The PDK used here is ASAP7 with modified .lib files: the timing, capacitance and power values were changed, while the .lef, .gds and wire RC files are unchanged. All results below are for the modified .lib, and differ from what the original PDK gives.

File: src/rtl/adder_pkg.sv
// ============================================================================
// adder_pkg : shared constants and helpers for the pipelined adder family
// Rev 1.0
// ============================================================================
`default_nettype none

package adder_pkg;

  // Mode select on the sub input
  localparam logic ADD = 1'b0;
  localparam logic SUB = 1'b1;

  function automatic int seg_width(input int width, input int nstages);
    return width / nstages;
  endfunction

endpackage

`default_nettype wire

File: src/rtl/adder_segment.sv
// ============================================================================
// adder_segment : SEGW-bit combinational full adder with MSB carry-in tap
// Rev 1.0
// ============================================================================
`default_nettype none

module adder_segment #(
  parameter int SEGW = 8
) (
  input  logic [SEGW-1:0] a,
  input  logic [SEGW-1:0] b,
  input  logic            cin,
  output logic [SEGW-1:0] sum,
  output logic            cout,
  output logic            msb_cin
);

  logic [SEGW:0] total;

  assign total = {1'b0, a} + {1'b0, b} + {{SEGW{1'b0}}, cin};
  assign sum   = total[SEGW-1:0];
  assign cout  = total[SEGW];
  // Carry into the top bit recovered from the sum bit: s = a ^ b ^ c
  assign msb_cin = a[SEGW-1] ^ b[SEGW-1] ^ sum[SEGW-1];

endmodule

`default_nettype wire

File: src/rtl/pipelined_adder_nbit.sv
// ============================================================================
// pipelined_adder_nbit : WIDTH-bit add/sub, carry chain cut into NSTAGES regs
// Rev 1.0
// ============================================================================
`default_nettype none

module pipelined_adder_nbit
  import adder_pkg::*;
#(
  parameter int WIDTH   = 16,
  parameter int NSTAGES = 2
) (
  input  logic             clk,
  input  logic             rst_n,
  input  logic             in_valid,
  output logic             in_ready,
  input  logic [WIDTH-1:0] a,
  input  logic [WIDTH-1:0] b,
  input  logic             cin,
  input  logic             sub,
  output logic             out_valid,
  input  logic             out_ready,
  output logic [WIDTH-1:0] sum,
  output logic             cout,
  output logic             ovf
);

  localparam int SEGW = seg_width(WIDTH, NSTAGES);

  if (NSTAGES < 1 || NSTAGES > WIDTH) begin : g_chk_range
    $error("pipelined_adder_nbit: NSTAGES must be in 1..WIDTH");
  end
  if (WIDTH % NSTAGES != 0) begin : g_chk_div
    $error("pipelined_adder_nbit: WIDTH must be divisible by NSTAGES");
  end

  // Single enable for the whole pipe: a stalled output freezes every stage.
  logic adv;
  assign adv      = !out_valid || out_ready;
  assign in_ready = adv;

  for (genvar k = 0; k < NSTAGES; k++) begin : g_stage
    localparam int LO   = k * SEGW;
    localparam int DONE = LO + SEGW;
    localparam int REM  = WIDTH - DONE;

    logic [WIDTH-LO-1:0] opa;
    logic [WIDTH-LO-1:0] opb;
    logic                op_sub;
    logic                seg_cin;
    logic                vld_in;
    logic [DONE-1:0]     res_d;
    logic [SEGW-1:0]     seg_b;
    logic [SEGW-1:0]     seg_sum;
    logic                seg_cout;
    logic                msb_cin_tap;

    logic                vld_q;
    logic                carry_q;
    logic [DONE-1:0]     res_q;

    if (k == 0) begin : g_head
      assign opa     = a;
      assign opb     = b;
      assign op_sub  = sub;
      assign seg_cin = (sub == SUB) ? 1'b1 : cin;
      assign vld_in  = in_valid;
      assign res_d   = seg_sum;
    end else begin : g_body
      assign opa     = g_stage[k-1].g_skew.a_q;
      assign opb     = g_stage[k-1].g_skew.b_q;
      assign op_sub  = g_stage[k-1].g_skew.sub_q;
      assign seg_cin = g_stage[k-1].carry_q;
      assign vld_in  = g_stage[k-1].vld_q;
      assign res_d   = {seg_sum, g_stage[k-1].res_q};
    end

    assign seg_b = (op_sub == SUB) ? ~opb[SEGW-1:0] : opb[SEGW-1:0];

    adder_segment #(
      .SEGW (SEGW)
    ) u_seg (
      .a       (opa[SEGW-1:0]),
      .b       (seg_b),
      .cin     (seg_cin),
      .sum     (seg_sum),
      .cout    (seg_cout),
      .msb_cin (msb_cin_tap)
    );

    always_ff @(posedge clk or negedge rst_n) begin
      if (!rst_n) begin
        vld_q   <= 1'b0;
        carry_q <= 1'b0;
        res_q   <= '0;
      end else if (adv) begin
        vld_q   <= vld_in;
        carry_q <= seg_cout;
        res_q   <= res_d;
      end
    end

    // Operand bits still waiting for a later segment, plus the op's mode.
    if (k < NSTAGES - 1) begin : g_skew
      logic [REM-1:0] a_q;
      logic [REM-1:0] b_q;
      logic           sub_q;

      always_ff @(posedge clk or negedge rst_n) begin
        if (!rst_n) begin
          a_q   <= '0;
          b_q   <= '0;
          sub_q <= 1'b0;
        end else if (adv) begin
          a_q   <= opa[WIDTH-LO-1:SEGW];
          b_q   <= opb[WIDTH-LO-1:SEGW];
          sub_q <= op_sub;
        end
      end
    end

    if (k == NSTAGES - 1) begin : g_tail
      logic ovf_q;

      always_ff @(posedge clk or negedge rst_n) begin
        if (!rst_n) begin
          ovf_q <= 1'b0;
        end else if (adv) begin
          ovf_q <= msb_cin_tap ^ seg_cout;
        end
      end
    end else begin : g_mid
      // Only the MSB segment's carry-in tap feeds overflow.
      logic unused_msb_cin;
      assign unused_msb_cin = msb_cin_tap;
    end
  end

  assign out_valid = g_stage[NSTAGES-1].vld_q;
  assign sum       = g_stage[NSTAGES-1].res_q;
  assign cout      = g_stage[NSTAGES-1].carry_q;
  assign ovf       = g_stage[NSTAGES-1].g_tail.ovf_q;

endmodule

`default_nettype wire
File: config.mk
export PLATFORM = asap7
export DESIGN_NAME = pipelined_adder_nbit
export DESIGN_NICKNAME = d
export VERILOG_FILES = /design/src/rtl/adder_pkg.sv /design/src/rtl/adder_segment.sv /design/src/rtl/pipelined_adder_nbit.sv
export SDC_FILE = /design/constraint.sdc
export NUM_CORES = 1
export LEC_CHECK = 0
export ABC_AREA = 1
export BC_NLDM_LIB_FILES = /design/modified/asap7sc7p5t_AO_RVT_FF_nldm_211120.lib /design/modified/asap7sc7p5t_INVBUF_RVT_FF_nldm_220122.lib /design/modified/asap7sc7p5t_OA_RVT_FF_nldm_211120.lib /design/modified/asap7sc7p5t_SIMPLE_RVT_FF_nldm_211120.lib /design/modified/asap7sc7p5t_SEQ_RVT_FF_nldm_220123.lib
export BUFFER_PORTS_ARGS = -buffer_cell BUFx3_ASAP7_75t_R
export CAP_MARGIN = 20
export CORE_UTILIZATION = 29
export CORNER = BC
export CTS_BUF_LIST = BUFx4_ASAP7_75t_R BUFx8_ASAP7_75t_R
export CTS_CLUSTER_SIZE = 10
export DETAILED_ROUTE_END_ITERATION = 10
export GPL_TIMING_DRIVEN = 0
export PLACE_DENSITY_LB_ADDON = 0.25
export SLEW_MARGIN = 20
export SYNTH_ARGS = -nofsm -noshare
export SYNTH_HDL_FRONTEND = slang
export SYNTH_SLANG_ARGS = --single-unit
File: constraint.sdc
# times in ps, capacitances in fF
create_clock -name clk -period 440 [get_ports clk]
set_input_delay 44 -clock clk [delete_from_list [all_inputs] [get_ports clk]]
set_output_delay 44 -clock clk [all_outputs]
set_load 5 [all_outputs]
File: asap7_excerpts/config.mk
# From asap7/config.mk (excerpt)
# The design's config.mk overrides what is set with ?=.
export DONT_USE_CELLS          = *x1p*_ASAP7* *xp*_ASAP7*
export DONT_USE_CELLS          += SDF* ICG*
export IO_PLACER_H             ?= M4
export IO_PLACER_V             ?= M5
export PLACE_DENSITY ?= 0.60
export MIN_ROUTING_LAYER       ?= M2
export MIN_CLK_ROUTING_LAYER   ?= M4
export MAX_ROUTING_LAYER       ?= M7
File: asap7_excerpts/tech.lef
# From asap7/lef/asap7_tech_1x_201209.lef (excerpt)
LAYER M1
  TYPE ROUTING ;
  DIRECTION VERTICAL ;
  PITCH 0.036 ;
  WIDTH 0.018 ;
END M1
LAYER M2
  TYPE ROUTING ;
  DIRECTION HORIZONTAL ;
  WIDTH 0.018 ;
  PITCH 0.045 0.036 ;
END M2
LAYER M3
  TYPE ROUTING ;
  DIRECTION VERTICAL ;
  PITCH 0.036 ;
  WIDTH 0.018 ;
END M3
LAYER M4
  TYPE ROUTING ;
  DIRECTION HORIZONTAL ;
  PITCH 0.048 ;
  WIDTH 0.024 ;
END M4
LAYER M5
  TYPE ROUTING ;
  DIRECTION VERTICAL ;
  PITCH 0.048 ;
  WIDTH 0.024 ;
END M5
LAYER M6
  TYPE ROUTING ;
  DIRECTION HORIZONTAL ;
  PITCH 0.064 ;
  WIDTH 0.032 ;
END M6
LAYER M7
  TYPE ROUTING ;
  DIRECTION VERTICAL ;
  PITCH 0.064 ;
  WIDTH 0.032 ;
  TYPE ROUTING ;
  DIRECTION VERTICAL ;
END M7
# From asap7/lef/asap7sc7p5t_28_R_1x_220121a.lef (excerpt)
SITE asap7sc7p5t
  CLASS CORE ;
  SIZE 0.054 BY 0.270 ;
END asap7sc7p5t
File: asap7_excerpts/setRC.tcl
# From asap7/setRC.tcl (excerpt)
# Resistance in kohm and capacitance in fF, per um of wire. Final timing uses extracted values instead.
set_layer_rc -layer M2 -resistance 4.62311E-02 -capacitance 1.84542E-01
set_layer_rc -layer M3 -resistance 3.63251E-02 -capacitance 1.53955E-01
set_layer_rc -layer M4 -resistance 2.03083E-02 -capacitance 1.89434E-01
set_layer_rc -layer M5 -resistance 1.93005E-02 -capacitance 1.71593E-01
set_layer_rc -layer M6 -resistance 1.18619E-02 -capacitance 1.76146E-01
set_layer_rc -layer M7 -resistance 1.25311E-02 -capacitance 1.47030E-01
set_wire_rc -signal -resistance 3.23151E-02 -capacitance 1.73323E-01
set_wire_rc -clock -resistance 5.13971E-02 -capacitance 1.44549E-01
File: asap7_excerpts/modified/cells.lib
/* Modified .lib (not the original ASAP7 values) */
/* Excerpt of the modified library that the flow read. It holds, for a selection of cell families,
   the type with the most total area after synthesis of run 1. It also covers part of the worst
   setup path after synthesis of run 1. Some of that path's arcs have their delay table, with only
   the index points near the path's slews and loads. Of an arc's conditions, only those that set its
   delay on the path are kept. Further tables are examples, with their first few index points only.
   Units and nominal conditions, the same in each file, are given once. Other cells, attributes and
   tables are omitted. */
/* /design/modified/asap7sc7p5t_AO_RVT_FF_nldm_211120.lib (modified) */
library (asap7sc7p5t_AO_RVT_FF_nldm_211120) {
  delay_model : table_lookup;
  capacitive_load_unit (1,ff);
  leakage_power_unit : "1pW";
  time_unit : "1ps";
  voltage_unit : "1V";
  nom_voltage : 0.77;
  lu_table_template (delay_template_7x7_x1) {
    variable_1 : input_net_transition;
    variable_2 : total_output_net_capacitance;
  }
  cell (AO21x1_ASAP7_75t_R) {
    area : 0.08748;
    leakage_power () {
      value : 76.274;
    }
    pin (Y) {
      direction : output;
      function : "(A1 * A2) + (B)";
      max_capacitance : 46.08;
      timing () {
        related_pin : "A1";
        timing_sense : positive_unate;
        timing_type : combinational;
        cell_rise (delay_template_7x7_x1) {
          index_1 ("5, 10");
          index_2 ("0.72, 1.44");
          values ( \
            "18.3352, 21.7176", \
            "19.6407, 23.0287" \
          );
        }
      }
    }
    pin (A1) {
      direction : input;
      capacitance : 0.830811;
    }
    pin (A2) {
      direction : input;
      capacitance : 0.849792;
    }
    pin (B) {
      direction : input;
      capacitance : 0.85018;
    }
  }
}
/* /design/modified/asap7sc7p5t_INVBUF_RVT_FF_nldm_220122.lib (modified) */
library (asap7sc7p5t_INVBUF_RVT_FF_nldm_211120) {
  lu_table_template (delay_template_7x7_x1) {
    variable_1 : input_net_transition;
    variable_2 : total_output_net_capacitance;
  }
  cell (BUFx12f_ASAP7_75t_R) {
    area : 0.26244;
    pin (Y) {
      direction : output;
      function : "A";
      max_capacitance : 368.64;
      timing () {
        related_pin : "A";
        timing_sense : positive_unate;
        timing_type : combinational;
        cell_rise (delay_template_7x7_x1) {
          index_1 ("40, 80, 160");
          index_2 ("5.76, 11.52, 23.04, 46.08");
          values ( \
            "19.1883, 21.0962, 24.3763, 30.2871", \
            "23.5832, 25.5927, 28.9187, 34.8112", \
            "29.0419, 31.2327, 34.75, 40.7354" \
          );
        }
      }
    }
    pin (A) {
      direction : input;
      capacitance : 3.2782;
    }
  }
  cell (BUFx2_ASAP7_75t_R) {
    area : 0.0729;
    leakage_power () {
      value : 45.2289;
    }
    pin (Y) {
      direction : output;
      function : "A";
      max_capacitance : 92.16;
    }
    pin (A) {
      direction : input;
      capacitance : 0.727073;
    }
  }
  cell (INVx1_ASAP7_75t_R) {
    area : 0.04374;
    leakage_power () {
      value : 21.2005;
    }
    pin (Y) {
      direction : output;
      function : "!A";
      max_capacitance : 46.08;
      timing () {
        related_pin : "A";
        timing_sense : negative_unate;
        timing_type : combinational;
        cell_fall (delay_template_7x7_x1) {
          index_1 ("20, 40, 80");
          index_2 ("1.44, 2.88, 5.76");
          values ( \
            "12.2938, 17.3743, 25.7115", \
            "15.7502, 22.6201, 32.9724", \
            "19.9952, 29.0654, 43.1085" \
          );
        }
      }
    }
    pin (A) {
      direction : input;
      capacitance : 0.64953;
    }
  }
}
/* /design/modified/asap7sc7p5t_OA_RVT_FF_nldm_211120.lib (modified) */
library (asap7sc7p5t_OA_RVT_FF_nldm_211120) {
  lu_table_template (delay_template_7x7_x1) {
    variable_1 : input_net_transition;
    variable_2 : total_output_net_capacitance;
  }
  cell (OAI21x1_ASAP7_75t_R) {
    area : 0.11664;
    leakage_power () {
      value : 52.1975;
    }
    pin (Y) {
      direction : output;
      function : "(!A1 * !A2) + (!B)";
      max_capacitance : 46.08;
      timing () {
        related_pin : "B";
        timing_sense : negative_unate;
        timing_type : combinational;
        when : "(!A1 * A2)";
        cell_fall (delay_template_7x7_x1) {
          index_1 ("20, 40");
          index_2 ("0.72, 1.44, 2.88");
          values ( \
            "10.1534, 12.3258, 15.9951", \
            "12.7105, 15.5466, 20.325" \
          );
        }
      }
    }
    pin (A1) {
      direction : input;
      capacitance : 1.16486;
    }
    pin (A2) {
      direction : input;
      capacitance : 1.01418;
    }
    pin (B) {
      direction : input;
      capacitance : 1.29616;
    }
  }
}
/* /design/modified/asap7sc7p5t_SIMPLE_RVT_FF_nldm_211120.lib (modified) */
library (asap7sc7p5t_SIMPLE_RVT_FF_nldm_250407) {
  lu_table_template (delay_template_7x7) {
    variable_1 : input_net_transition;
    variable_2 : total_output_net_capacitance;
  }
  power_lut_template (power_template_7x7) {
    variable_1 : input_transition_time;
    variable_2 : total_output_net_capacitance;
  }
  cell (AND2x2_ASAP7_75t_R) {
    area : 0.08748;
    cell_leakage_power : 82.2506;
    leakage_power () {
      value : 82.2506;
    }
    pin (Y) {
      direction : output;
      function : "(A * B)";
      max_capacitance : 92.16;
      timing () {
        related_pin : "A";
        timing_sense : positive_unate;
        timing_type : combinational;
        cell_rise (delay_template_7x7) {
          index_1 ("5, 10");
          index_2 ("1.44, 2.88");
          values ( \
            "13.6336, 15.9681", \
            "14.5436, 16.8759" \
          );
        }
      }
    }
    pin (A) {
      direction : input;
      capacitance : 0.531595;
    }
    pin (B) {
      direction : input;
      capacitance : 0.54239;
    }
  }
  cell (FAx1_ASAP7_75t_R) {
    area : 0.20412;
    cell_leakage_power : 88.7123;
    leakage_power () {
      value : 88.7123;
    }
    pin (CON) {
      direction : output;
      function : "(!A * !B) + (!A * !CI) + (!B * !CI)";
      max_capacitance : 46.08;
      timing () {
        related_pin : "CI";
        timing_sense : negative_unate;
        timing_type : combinational;
        when : "(!A * B)";
        cell_rise (delay_template_7x7) {
          index_1 ("5, 10, 20, 40");
          index_2 ("0.72, 1.44, 2.88, 5.76, 11.52");
          values ( \
            "15.3613, 19.787, 28.4181, 45.4443, 79.3271", \
            "16.9862, 21.4405, 30.1337, 47.2141, 81.1027", \
            "20.4994, 24.9337, 33.6359, 50.7787, 84.7697", \
            "26.2629, 31.6551, 40.8748, 58.0255, 92.0771" \
          );
        }
      }
    }
    pin (SN) {
      direction : output;
      function : "(A * B * !CI) + (A * !B * CI) + (!A * B * CI) + (!A * !B * !CI)";
      max_capacitance : 46.08;
    }
    pin (A) {
      direction : input;
      capacitance : 2.18631;
    }
    pin (B) {
      direction : input;
      capacitance : 2.39892;
    }
    pin (CI) {
      direction : input;
      capacitance : 1.76688;
    }
  }
  cell (NAND2x1_ASAP7_75t_R) {
    area : 0.08748;
    cell_leakage_power : 64.2601;
    leakage_power () {
      value : 64.2601;
    }
    pin (Y) {
      direction : output;
      function : "(!A) + (!B)";
      max_capacitance : 46.08;
      timing () {
        related_pin : "B";
        timing_sense : negative_unate;
        timing_type : combinational;
        cell_rise (delay_template_7x7) {
          index_1 ("10, 20, 40");
          index_2 ("0.72, 1.44");
          values ( \
            "10.2231, 12.9905", \
            "13.1605, 16.8204", \
            "17.4619, 22.2569" \
          );
        }
      }
    }
    pin (A) {
      direction : input;
      capacitance : 1.11135;
    }
    pin (B) {
      direction : input;
      capacitance : 1.11297;
    }
  }
  cell (NOR2x1_ASAP7_75t_R) {
    area : 0.08748;
    cell_leakage_power : 31.6523;
    leakage_power () {
      value : 31.6523;
    }
    pin (Y) {
      direction : output;
      function : "(!A * !B)";
      max_capacitance : 46.08;
      timing () {
        related_pin : "B";
        timing_sense : negative_unate;
        timing_type : combinational;
        cell_rise (delay_template_7x7) {
          index_1 ("5, 10, 20, 40");
          index_2 ("0.72, 1.44");
          values ( \
            "4.83816, 6.42766", \
            "5.95411, 7.63838", \
            "7.38619, 9.64103", \
            "9.30479, 12.2357" \
          );
        }
      }
      internal_power () {
        related_pin : "B";
        rise_power (power_template_7x7) {
          index_1 ("5, 10");
          index_2 ("0.72, 1.44, 2.88");
          values ( \
            "0.541983, 0.554508, 0.564582", \
            "0.528057, 0.538444, 0.552133" \
          );
        }
      }
    }
    pin (A) {
      direction : input;
      capacitance : 1.28554;
    }
    pin (B) {
      direction : input;
      capacitance : 1.30294;
    }
  }
  cell (OR2x2_ASAP7_75t_R) {
    area : 0.08748;
    cell_leakage_power : 92.9151;
    leakage_power () {
      value : 92.9151;
    }
    pin (Y) {
      direction : output;
      function : "(A) + (B)";
      max_capacitance : 92.16;
      timing () {
        related_pin : "A";
        timing_sense : positive_unate;
        timing_type : combinational;
        cell_rise (delay_template_7x7) {
          index_1 ("5, 10");
          index_2 ("1.44, 2.88");
          values ( \
            "20.997, 24.4593", \
            "23.2913, 26.7446" \
          );
        }
      }
    }
    pin (A) {
      direction : input;
      capacitance : 0.67746;
    }
    pin (B) {
      direction : input;
      capacitance : 0.67501;
    }
  }
  cell (TIEHIx1_ASAP7_75t_R) {
    area : 0.04374;
    cell_leakage_power : 0.717822;
    leakage_power () {
      value : 0.717822;
    }
    pin (H) {
      direction : output;
      function : "1";
    }
  }
  cell (XNOR2x2_ASAP7_75t_R) {
    area : 0.16038;
    pin (Y) {
      direction : output;
      function : "(A * B) + (!A * !B)";
      max_capacitance : 92.16;
      timing () {
        related_pin : "A";
        timing_sense : negative_unate;
        timing_type : combinational;
        when : "!B";
        cell_fall (delay_template_7x7) {
          index_1 ("10, 20");
          index_2 ("1.44, 2.88");
          values ( \
            "21.7102, 23.8746", \
            "23.7161, 25.871" \
          );
        }
      }
    }
    pin (A) {
      direction : input;
      capacitance : 1.33116;
    }
    pin (B) {
      direction : input;
      capacitance : 1.24764;
    }
  }
  cell (XOR2x2_ASAP7_75t_R) {
    area : 0.16038;
    cell_leakage_power : 80.4372;
    leakage_power () {
      value : 80.4372;
    }
    pin (Y) {
      direction : output;
      function : "(A * !B) + (!A * B)";
      max_capacitance : 92.16;
      internal_power () {
        related_pin : "B";
        rise_power (power_template_7x7) {
          index_1 ("5, 10");
          index_2 ("1.44, 2.88");
          values ( \
            "1.70651, 1.72433", \
            "1.69035, 1.71178" \
          );
        }
      }
    }
    pin (A) {
      direction : input;
      capacitance : 1.22487;
    }
    pin (B) {
      direction : input;
      capacitance : 1.33054;
    }
  }
}
/* /design/modified/asap7sc7p5t_SEQ_RVT_FF_nldm_220123.lib (modified) */
library (asap7sc7p5t_SEQ_RVT_FF_nldm_220123) {
  lu_table_template (delay_template_7x7) {
    variable_1 : input_net_transition;
    variable_2 : total_output_net_capacitance;
  }
  power_lut_template (passive_power_template_7x1) {
    variable_1 : input_transition_time;
  }
  cell (DFFASRHQNx1_ASAP7_75t_R) {
    area : 0.37908;
    leakage_power () {
      value : 154.444;
    }
    pin (QN) {
      direction : output;
      function : "IQN";
      max_capacitance : 46.08;
      timing () {
        related_pin : "CLK";
        timing_sense : non_unate;
        timing_type : rising_edge;
        cell_rise (delay_template_7x7) {
          index_1 ("5, 10");
          index_2 ("5.76, 11.52");
          values ( \
            "80.6161, 104.323", \
            "82.8135, 106.574" \
          );
        }
      }
    }
    pin (CLK) {
      direction : input;
      capacitance : 0.558499;
      internal_power () {
        when : "(!D * !RESETN * !SETN * !QN)";
        rise_power (passive_power_template_7x1) {
          index_1 ("5, 10");
          values ( \
            "0.46161, 0.454931" \
          );
        }
      }
    }
    pin (D) {
      direction : input;
      capacitance : 0.692006;
    }
    pin (RESETN) {
      direction : input;
      capacitance : 0.891229;
    }
    pin (SETN) {
      direction : input;
      capacitance : 1.29255;
    }
    ff (IQN,IQNN) {
      clear : "!SETN";
      clocked_on : "CLK";
      next_state : "!D";
      preset : "!RESETN";
    }
  }
}
Results with the modified .lib:
The excerpt's cells in the synthesized netlist of run 1
{ "synth_cells_by_type": {"columns": ["cell_type", "count", "area_um2"], "rows": [
  ["DFFASRHQNx1", 46, 17.438],
  ["XOR2x2", 31, 4.972],
  ["NOR2x1", 47, 4.112],
  ["AO21x1", 34, 2.974],
  ["OAI21x1", 21, 2.449],
  ["NAND2x1", 20, 1.750],
  ["AND2x2", 19, 1.662],
  ["INVx1", 37, 1.618],
  ["FAx1", 6, 1.225],
  ["XNOR2x2", 7, 1.123],
  ["BUFx2", 9, 0.656],
  ["OR2x2", 6, 0.525],
  ["BUFx12f", 1, 0.262],
  ["TIEHIx1", 1, 0.044],
  ["other types (11)", 21, 2.537],
  ["all cells", 306, 43.346]
]} }

Cell delays on the worst setup path before layout of run 1
Ideal clock, no wire load.
{ "synth_launch": {"kind": "flip-flop to flip-flop", "launch_clk_at_ps": 0.0} }
{ "synth_arcs": {"columns": ["cell_type", "pins", "edge_in_out", "in_slew_ps", "fanout", "load_cap_fF", "arc_delay_ps", "t_out_ps"], "rows": [
  ["DFFASRHQNx1", "CLK -> QN", "rise -> rise", 0.0, 4, 6.86, 82.9, 82.9],
  ["BUFx12f", "A -> Y", "rise -> rise", 72.1, 10, 11.70, 24.8, 107.7],
  ["XNOR2x2", "A -> Y", "rise -> fall", 12.2, 1, 1.77, 22.6, 130.3],
  ["FAx1", "CI -> CON", "fall -> rise", 8.2, 1, 0.65, 16.0, 146.3],
  ["INVx1", "A -> Y", "rise -> fall", 35.6, 1, 1.77, 16.5, 162.8],
  ["FAx1", "CI -> CON", "fall -> rise", 20.3, 2, 3.04, 34.7, 197.5],
  ["INVx1", "A -> Y", "rise -> fall", 60.5, 2, 2.41, 23.3, 220.8],
  ["NAND2x1", "B -> Y", "fall -> rise", 29.6, 1, 1.30, 18.6, 239.4],
  ["OAI21x1", "B -> Y", "rise -> fall", 26.8, 1, 1.30, 13.0, 252.4],
  ["NOR2x1", "B -> Y", "fall -> rise", 15.6, 1, 1.30, 8.4, 260.7],
  ["NOR2x1", "B -> Y", "rise -> fall", 10.8, 3, 3.11, 10.8, 271.6],
  ["NOR2x1", "B -> Y", "fall -> rise", 15.9, 1, 1.01, 7.6, 279.2],
  ["OAI21x1", "A2 -> Y", "rise -> fall", 9.8, 2, 3.10, 12.6, 291.7],
  ["XNOR2x1", "B -> Y", "fall -> fall", 19.4, 1, 1.01, 15.1, 306.8],
  ["OAI21x1", "A2 -> Y", "fall -> rise", 10.2, 1, 0.69, 9.2, 316.0]
]} }
{ "synth_capture": {"arrival_ps": 316.0, "required_ps": 417.7, "path_slack_ps": 101.7} }

Results with the modified .lib:
==> results of run 1 <==
-- logic make-up after synthesis --
group                    count (synthesis)
AO/OA/AOI/OAI                           64
XOR/XNOR                                42
adder cells (fa/ha/maj)                  6
buffers and inverters                   50
flip-flops                              46
other                                    1
AND/OR/NAND/NOR                         97
-- flip-flops by register name, indices dropped and copies added, names as in the netlist --
signal                flops
cout                      1
g_stage.carry_q           1
g_stage.g_skew.a_q        8
g_stage.g_skew.b_q        8
g_stage.g_skew.sub_q      1
g_stage.res_q             8
g_stage.vld_q             1
out_valid                 1
ovf                       1
sum                      16
-- final cells by class --
type	instances	area [µm²]
multi-input combinational	209	23.1
fill	729	90.8
clock buffer	5	0.510
timing repair buffer	56	4.90
tie	46	2.01
inverter	39	1.74
tap	88	2.57
clock inverter	3	0.277
buffer	11	1.06
sequential	46	17.4
-- per-layer routing --
| layer | share of wire | global-route usage |
|---|---|---|
| M6 | 0 | 0 |
| M7 | 0 | 0 |
| M5 | 0.057 | 0.0220 |
| M2 | 0.40 | 0.112 |
| M3 | 0.48 | 0.0984 |
| M4 | 0.065 | 0.0168 |
-- per-stage QoR --
step / area, µm² / power, W / worst slack (ps) / cells
after floorplan: 45.3 / 0.000675 / 102 / 351
after global placement: 52.8 / 0.000763 / 85.5 / 495
after detailed placement: 52.8 / 0.000764 / 82.2 / 495
after CTS: 53.6 / 0.000861 / 78.4 / 503
after global routing: 53.6 / 0.000881 / 62.5 / 503
final: 53.6 / 0.000853 / 81.2 / 503
-- worst max-delay path, stage by stage, from the launching register on --
cell	delay, ps
DFFASRHQNx1	94
BUFx12f	25
XNOR2x2	23
FAx1	16
INVx1	17
FAx1	36
INVx1	24
NAND2x1	20
OAI21x1	13
NOR2x1	9
NOR2x1	12
OA21x2	21
XOR2x2	16
OAI21x1	9
-- cell usage after synthesis (2+ instances only) --
master,count
INVx1,37
BUFx2,9
INVx2,2
AND2x2,19
DFFASRHQNx1,46
NAND2x1,20
AND3x1,2
XNOR2x2,7
AOI21x1,3
XNOR2x1,3
FAx1,6
OA21x2,5
NOR2x1,47
XOR2x2,31
OR2x2,6
AO21x1,34
OAI21x1,21
-- path summary, 6_finish.rpt --
kind	start	to	slack, ps	depth (start not counted)
max	g_stage[0].g_skew.sub_q	sum[14]	81	13
min	rst_n	g_stage[0].g_skew.b_q[0]	-10	1
max reg2reg	g_stage[0].g_skew.sub_q	sum[14]	81	13
min reg2reg	g_stage[0].vld_q	out_valid	58	1
max in group asynchronous	rst_n	g_stage[0].carry_q	395	1
min in group clk	b[8]	g_stage[0].g_skew.b_q[0]	7	2
-- power groups by stage --
stage | clock [W] | sequential (W) | combinational [W]
final | 0.0000996 | 0.000308 | 0.000445
after global routing | 0.000106 | 0.000311 | 0.000464
after CTS | 0.000102 | 0.000309 | 0.000450
after detailed placement | 0 | 0.000315 | 0.000449
after global placement | 0 | 0.000315 | 0.000448
after floorplan | 0 | 0.000312 | 0.000363
==> flow_summary.toml, run 1 <==
[logic_synthesis]
ys_async_sr_fraction = 1.00
syn_avg_cell_area_um2 = 0.142
yosysSeqAreaShare = 0.402
synth_area_leaders = "DFFASRHQNx1, XOR2x2, NOR2x1, AO21x1, OAI21x1"
yosysTopAreaCell = "DFFASRHQNx1"
syn_area_um2 = 43.3
ys_ff_latch = 46
yosys.area_share.adder = 0.0283
netlist_instances = 306
synth_xor_area_frac = 0.157
synth_comb_area_leader = "simple AND/OR/NAND/NOR gates"
synthSimpleGateAreaFrac = 0.199
ys.flop_type = "DFFASRHQNx1"
netlist-cell-type-count = 25
yosys_warnings = 1
synth-compound-area-share = 0.148
yosysTopAreaCellShare = 0.402

[sta]
rsz0062_at_grt = "false"
slew_violations = 0
finalHoldViolCount = 12
max_slew_margin = 0.456
setup_viol = 0
max_freq_mhz = 2790
fin_crit_sh = 0.815
tightest_slew_ps = 174
clock_skew_ps = 4.51
fin_hold_ws_ps = -9.99
tns_ps = 0
post-route-min-period_ps = 359

[global_route]
grt_max_degree = 47
grt_use_total = 0.0508
overflow = 0
grt_pass1_wl_mm = 1.27
grt_pass1_vias = 2718

[cts]
cts_resized = 0
hold_buffers = 0
clk_pin_slew_ps = 24
cts_setup_buffers = 0
clockBufferDepth = 2
cts.sinks = 46
clockRootBuffer = "BUFx4"
clock_latency_ps = 47
numCtsBuffers = 5
cts_tree = "built"
htree_num_levels = 2

[floorplanning]
start_util = 0.300
coreArea_um2 = 144
die_area_um2 = 202
io_pins = 58
placementRows = 44
die_h_um = 14.2
dieWidth_um = 14.2

[drt]
avgViaCountPerCell = 5.41
via_count = 2721
route.m3.wl_um = 375
dr_wl_m4_um = 51
wl_m2_um = 314
dr.pass1.iters = 2
wl_per_cell_um = 1.56
antenna_left = 0
first_iter_violations = 33
drt_wl_total_um = 787
drc = 0

[placed_design]
gp_congestion = 0.503
dp_hpwl_um = 618
port_buffers = 56

[pwr]
p_switching_w = 0.000305
vdd_drop_max_uv = 2910
p_leak_nw = 19.2
internal-power_w = 0.000548
p_per_area_nw_per_um2 = 15900
switching_share = 0.358
p_seq_frac = 0.361
combinationalPowerShare = 0.522
p_clk_frac = 0.117

[finish]
mostFrequentLayoutCell = "BUFx3"
num_antenna_cells = 0
synthToLayoutAreaGrowth_pct = 23.6
layout.nets = 458
post-route-util = 0.371
drive_gt1_frac = 0.357
layout_common_cells = "BUFx3, NOR2x1, DFFASRHQNx1, TIEHIx1, INVx1"

[setup_path]
critPathRequiredTime_ps = 466
worst-path-max-fanout = 10
cp-start-kind = "register"
end_kind = "register"
cp_data_arrival_time_ps = 385
criticalPathCategory = "register to register"

[status]
violations = "negative hold slack"
status = "finished, violations left"

[min_path]
hold_path.class = "input pin to asynchronous set/reset pin"

[run]
max_cap_viol_count = 0
Note: power is estimated with default switching activity, not from simulation.
==> run 2: changes to the inputs <==
clock period = 370 ps   (was 440 ps; I/O delays follow)
Results with the modified .lib:
==> run 2 against run 1 <==
Effect of this change: the run still ends with negative hold slack unresolved; via count rose by 1.2%; largest power group unchanged; final cell count rose by 1.6%; sequential power rose by 19%; worst setup slack got worse by 53 ps; utilization rose by 0.41 points; combinational power rose by 20%; clock power rose by 19%; total power rose by 19%; routed wire length rose by 0.25%; cell area rose by 1.1%.
==> flow_summary.toml, run 2 (synthesis gave the netlist of run 1 again) <==
[finish]
num_antenna_cells = 0
largest_reg_flops = 16
layout_common_cells = "BUFx3, NOR2x1, DFFASRHQNx1, TIEHIx1, INVx1"
layout.nets = 466
drive_gt1_frac = 0.369
mostFrequentLayoutCell = "BUFx3"
post-route-util = 0.375
final_cell_area_um2 = 54.2
fin_cells = 511
fillers = 728
synthToLayoutAreaGrowth_pct = 25.0

[floorplanning]
die_area_um2 = 202
start_util = 0.300
coreArea_um2 = 144
io_pins = 58
dieWidth_um = 14.2
die_h_um = 14.2
placementRows = 44

[cts]
numCtsBuffers = 5
clock_latency_ps = 47
htree_num_levels = 2
cts.sinks = 46
cts_resized = 0
clockRootBuffer = "BUFx4"
clk_pin_slew_ps = 24
cts_tree = "built"
clockBufferDepth = 2

[global_route]
grt_pass1_wl_mm = 1.27
grt_pass1_vias = 2718
overflow = 0
grt_max_degree = 47
grt_use_total = 0.0508

[drt]
antenna_left = 0
via_count = 2754
wl_per_cell_um = 1.54
avgViaCountPerCell = 5.39
drc = 0
drt_wl_total_um = 789
route.m3.wl_um = 378
dr_wl_m4_um = 50
first_iter_violations = 33
dr.pass1.iters = 2
wl_m2_um = 315

[setup_path]
path_cells = "BUFx12f -> XNOR2x2 -> FAx1 -> INVx1 -> FAx1 -> INVx1 -> NAND2x1 -> OAI21x1 -> NOR2x1 -> NOR2x1 -> OA21x2 -> XOR2x2 -> OAI21x1"
r2r_start = "g_stage[0].g_skew.sub_q"
end_kind = "register"
rrSetupSlack_ps = 28
slowest_stage = "DFFASRHQNx1"
max_stage_delay_ps = 80
worst-path-max-fanout = 10
cp_data_arrival_time_ps = 368
crit_buf_inv = 3
critical-path-top-delay-family = "flip-flops"
criticalPathCategory = "register to register"
startpoint = "g_stage[0].g_skew.sub_q"
critPathRequiredTime_ps = 396
cp-start-kind = "register"

[placed_design]
dp_hpwl_um = 618
gp_congestion = 0.503
dp.cells = 495
placed_cell_area_um2 = 52.8
port_buffers = 56

[sta]
slew_violations = 0
post-route-min-period_ps = 342
max_freq_mhz = 2920
fin_hold_ws_ps = -5.44
finalHoldViolCount = 9
rsz0062_at_grt = "false"
clock_skew_ps = 4.45
max_slew_margin = 0.461
tns_ps = 0
tightest_slew_ps = 172
setup_viol = 0
fin_crit_sh = 0.924

[status]
status = "finished, violations left"
violations = "negative hold slack"

[pwr]
vdd_drop_max_uv = 3470
p_per_area_nw_per_um2 = 18800
p_leak_nw = 19.4

[min_path]
hold_path.class = "input pin to asynchronous set/reset pin"

[run]
max_cap_viol_count = 0
run 2: report_power, final:
group / internal (W) / switching, W
logic: 0.000276 / 0.000257
registers: 0.000334 / 0.0000321
clock network: 0.0000442 / 0.0000743
run 2: per-stage QoR:
| stage | setup slack [ps] | power (W) |
|---|---|---|
| floorplan | 31.7 | 0.000802 |
| global placement | 15.5 | 0.000907 |
| detailed placement | 12.2 | 0.000909 |
| CTS | 8.37 | 0.00102 |
| global route | 10.7 | 0.00105 |
| finish | 28.1 | 0.00102 |
run 2: layout make-up:
cell class,count,area (µm²),area share
inverter,39,1.74,0.0320
multi-input combinational,209,23.1,0.426
timing repair buffer,64,5.50,0.101
clock inverter,3,0.277,0.00511
sequential,46,17.4,0.322
tie,46,2.01,0.0371
buffer,11,1.06,0.0197
clock buffer,5,0.510,0.00942
tap,88,2.57,0.0474
run 2: timing repair:
action / in CTS / in global routing
setup buffers: 0 / 1
setup endpoints to repair: 0 / 2
hold buffers: 2 / 5
endpoints found under the hold margin: 47 / 5
run 2: worst paths after layout:
path / end / depth (start not counted)
max in group asynchronous: g_stage[0].carry_q / 2
min in group clk: g_stage[0].g_skew.a_q[2] / 2
setup reg to reg: sum[14] / 13
hold reg to reg: out_valid / 1
hold / removal: g_stage[0].g_skew.b_q[0] / 2
setup / recovery: sum[14] / 13
run 2: layer usage:
metal,up-vias,part of all wire,global-route usage
M7,-,0,0
M6,0,0,0
M5,0,0.057,0.0220
M4,39,0.063,0.0168
M3,112,0.48,0.0984
M2,1500,0.40,0.112
M1,1103,-,-
run 2: worst reg2reg max path, stage by stage, from the launching register on:
cell         delay (ps)
DFFASRHQNx1          80
BUFx12f              23
XNOR2x2              26
FAx1                 17
INVx1                17
FAx1                 36
INVx1                24
NAND2x1              20
OAI21x1              14
NOR2x1                9
NOR2x1               12
OA21x2               21
XOR2x2               16
OAI21x1               9
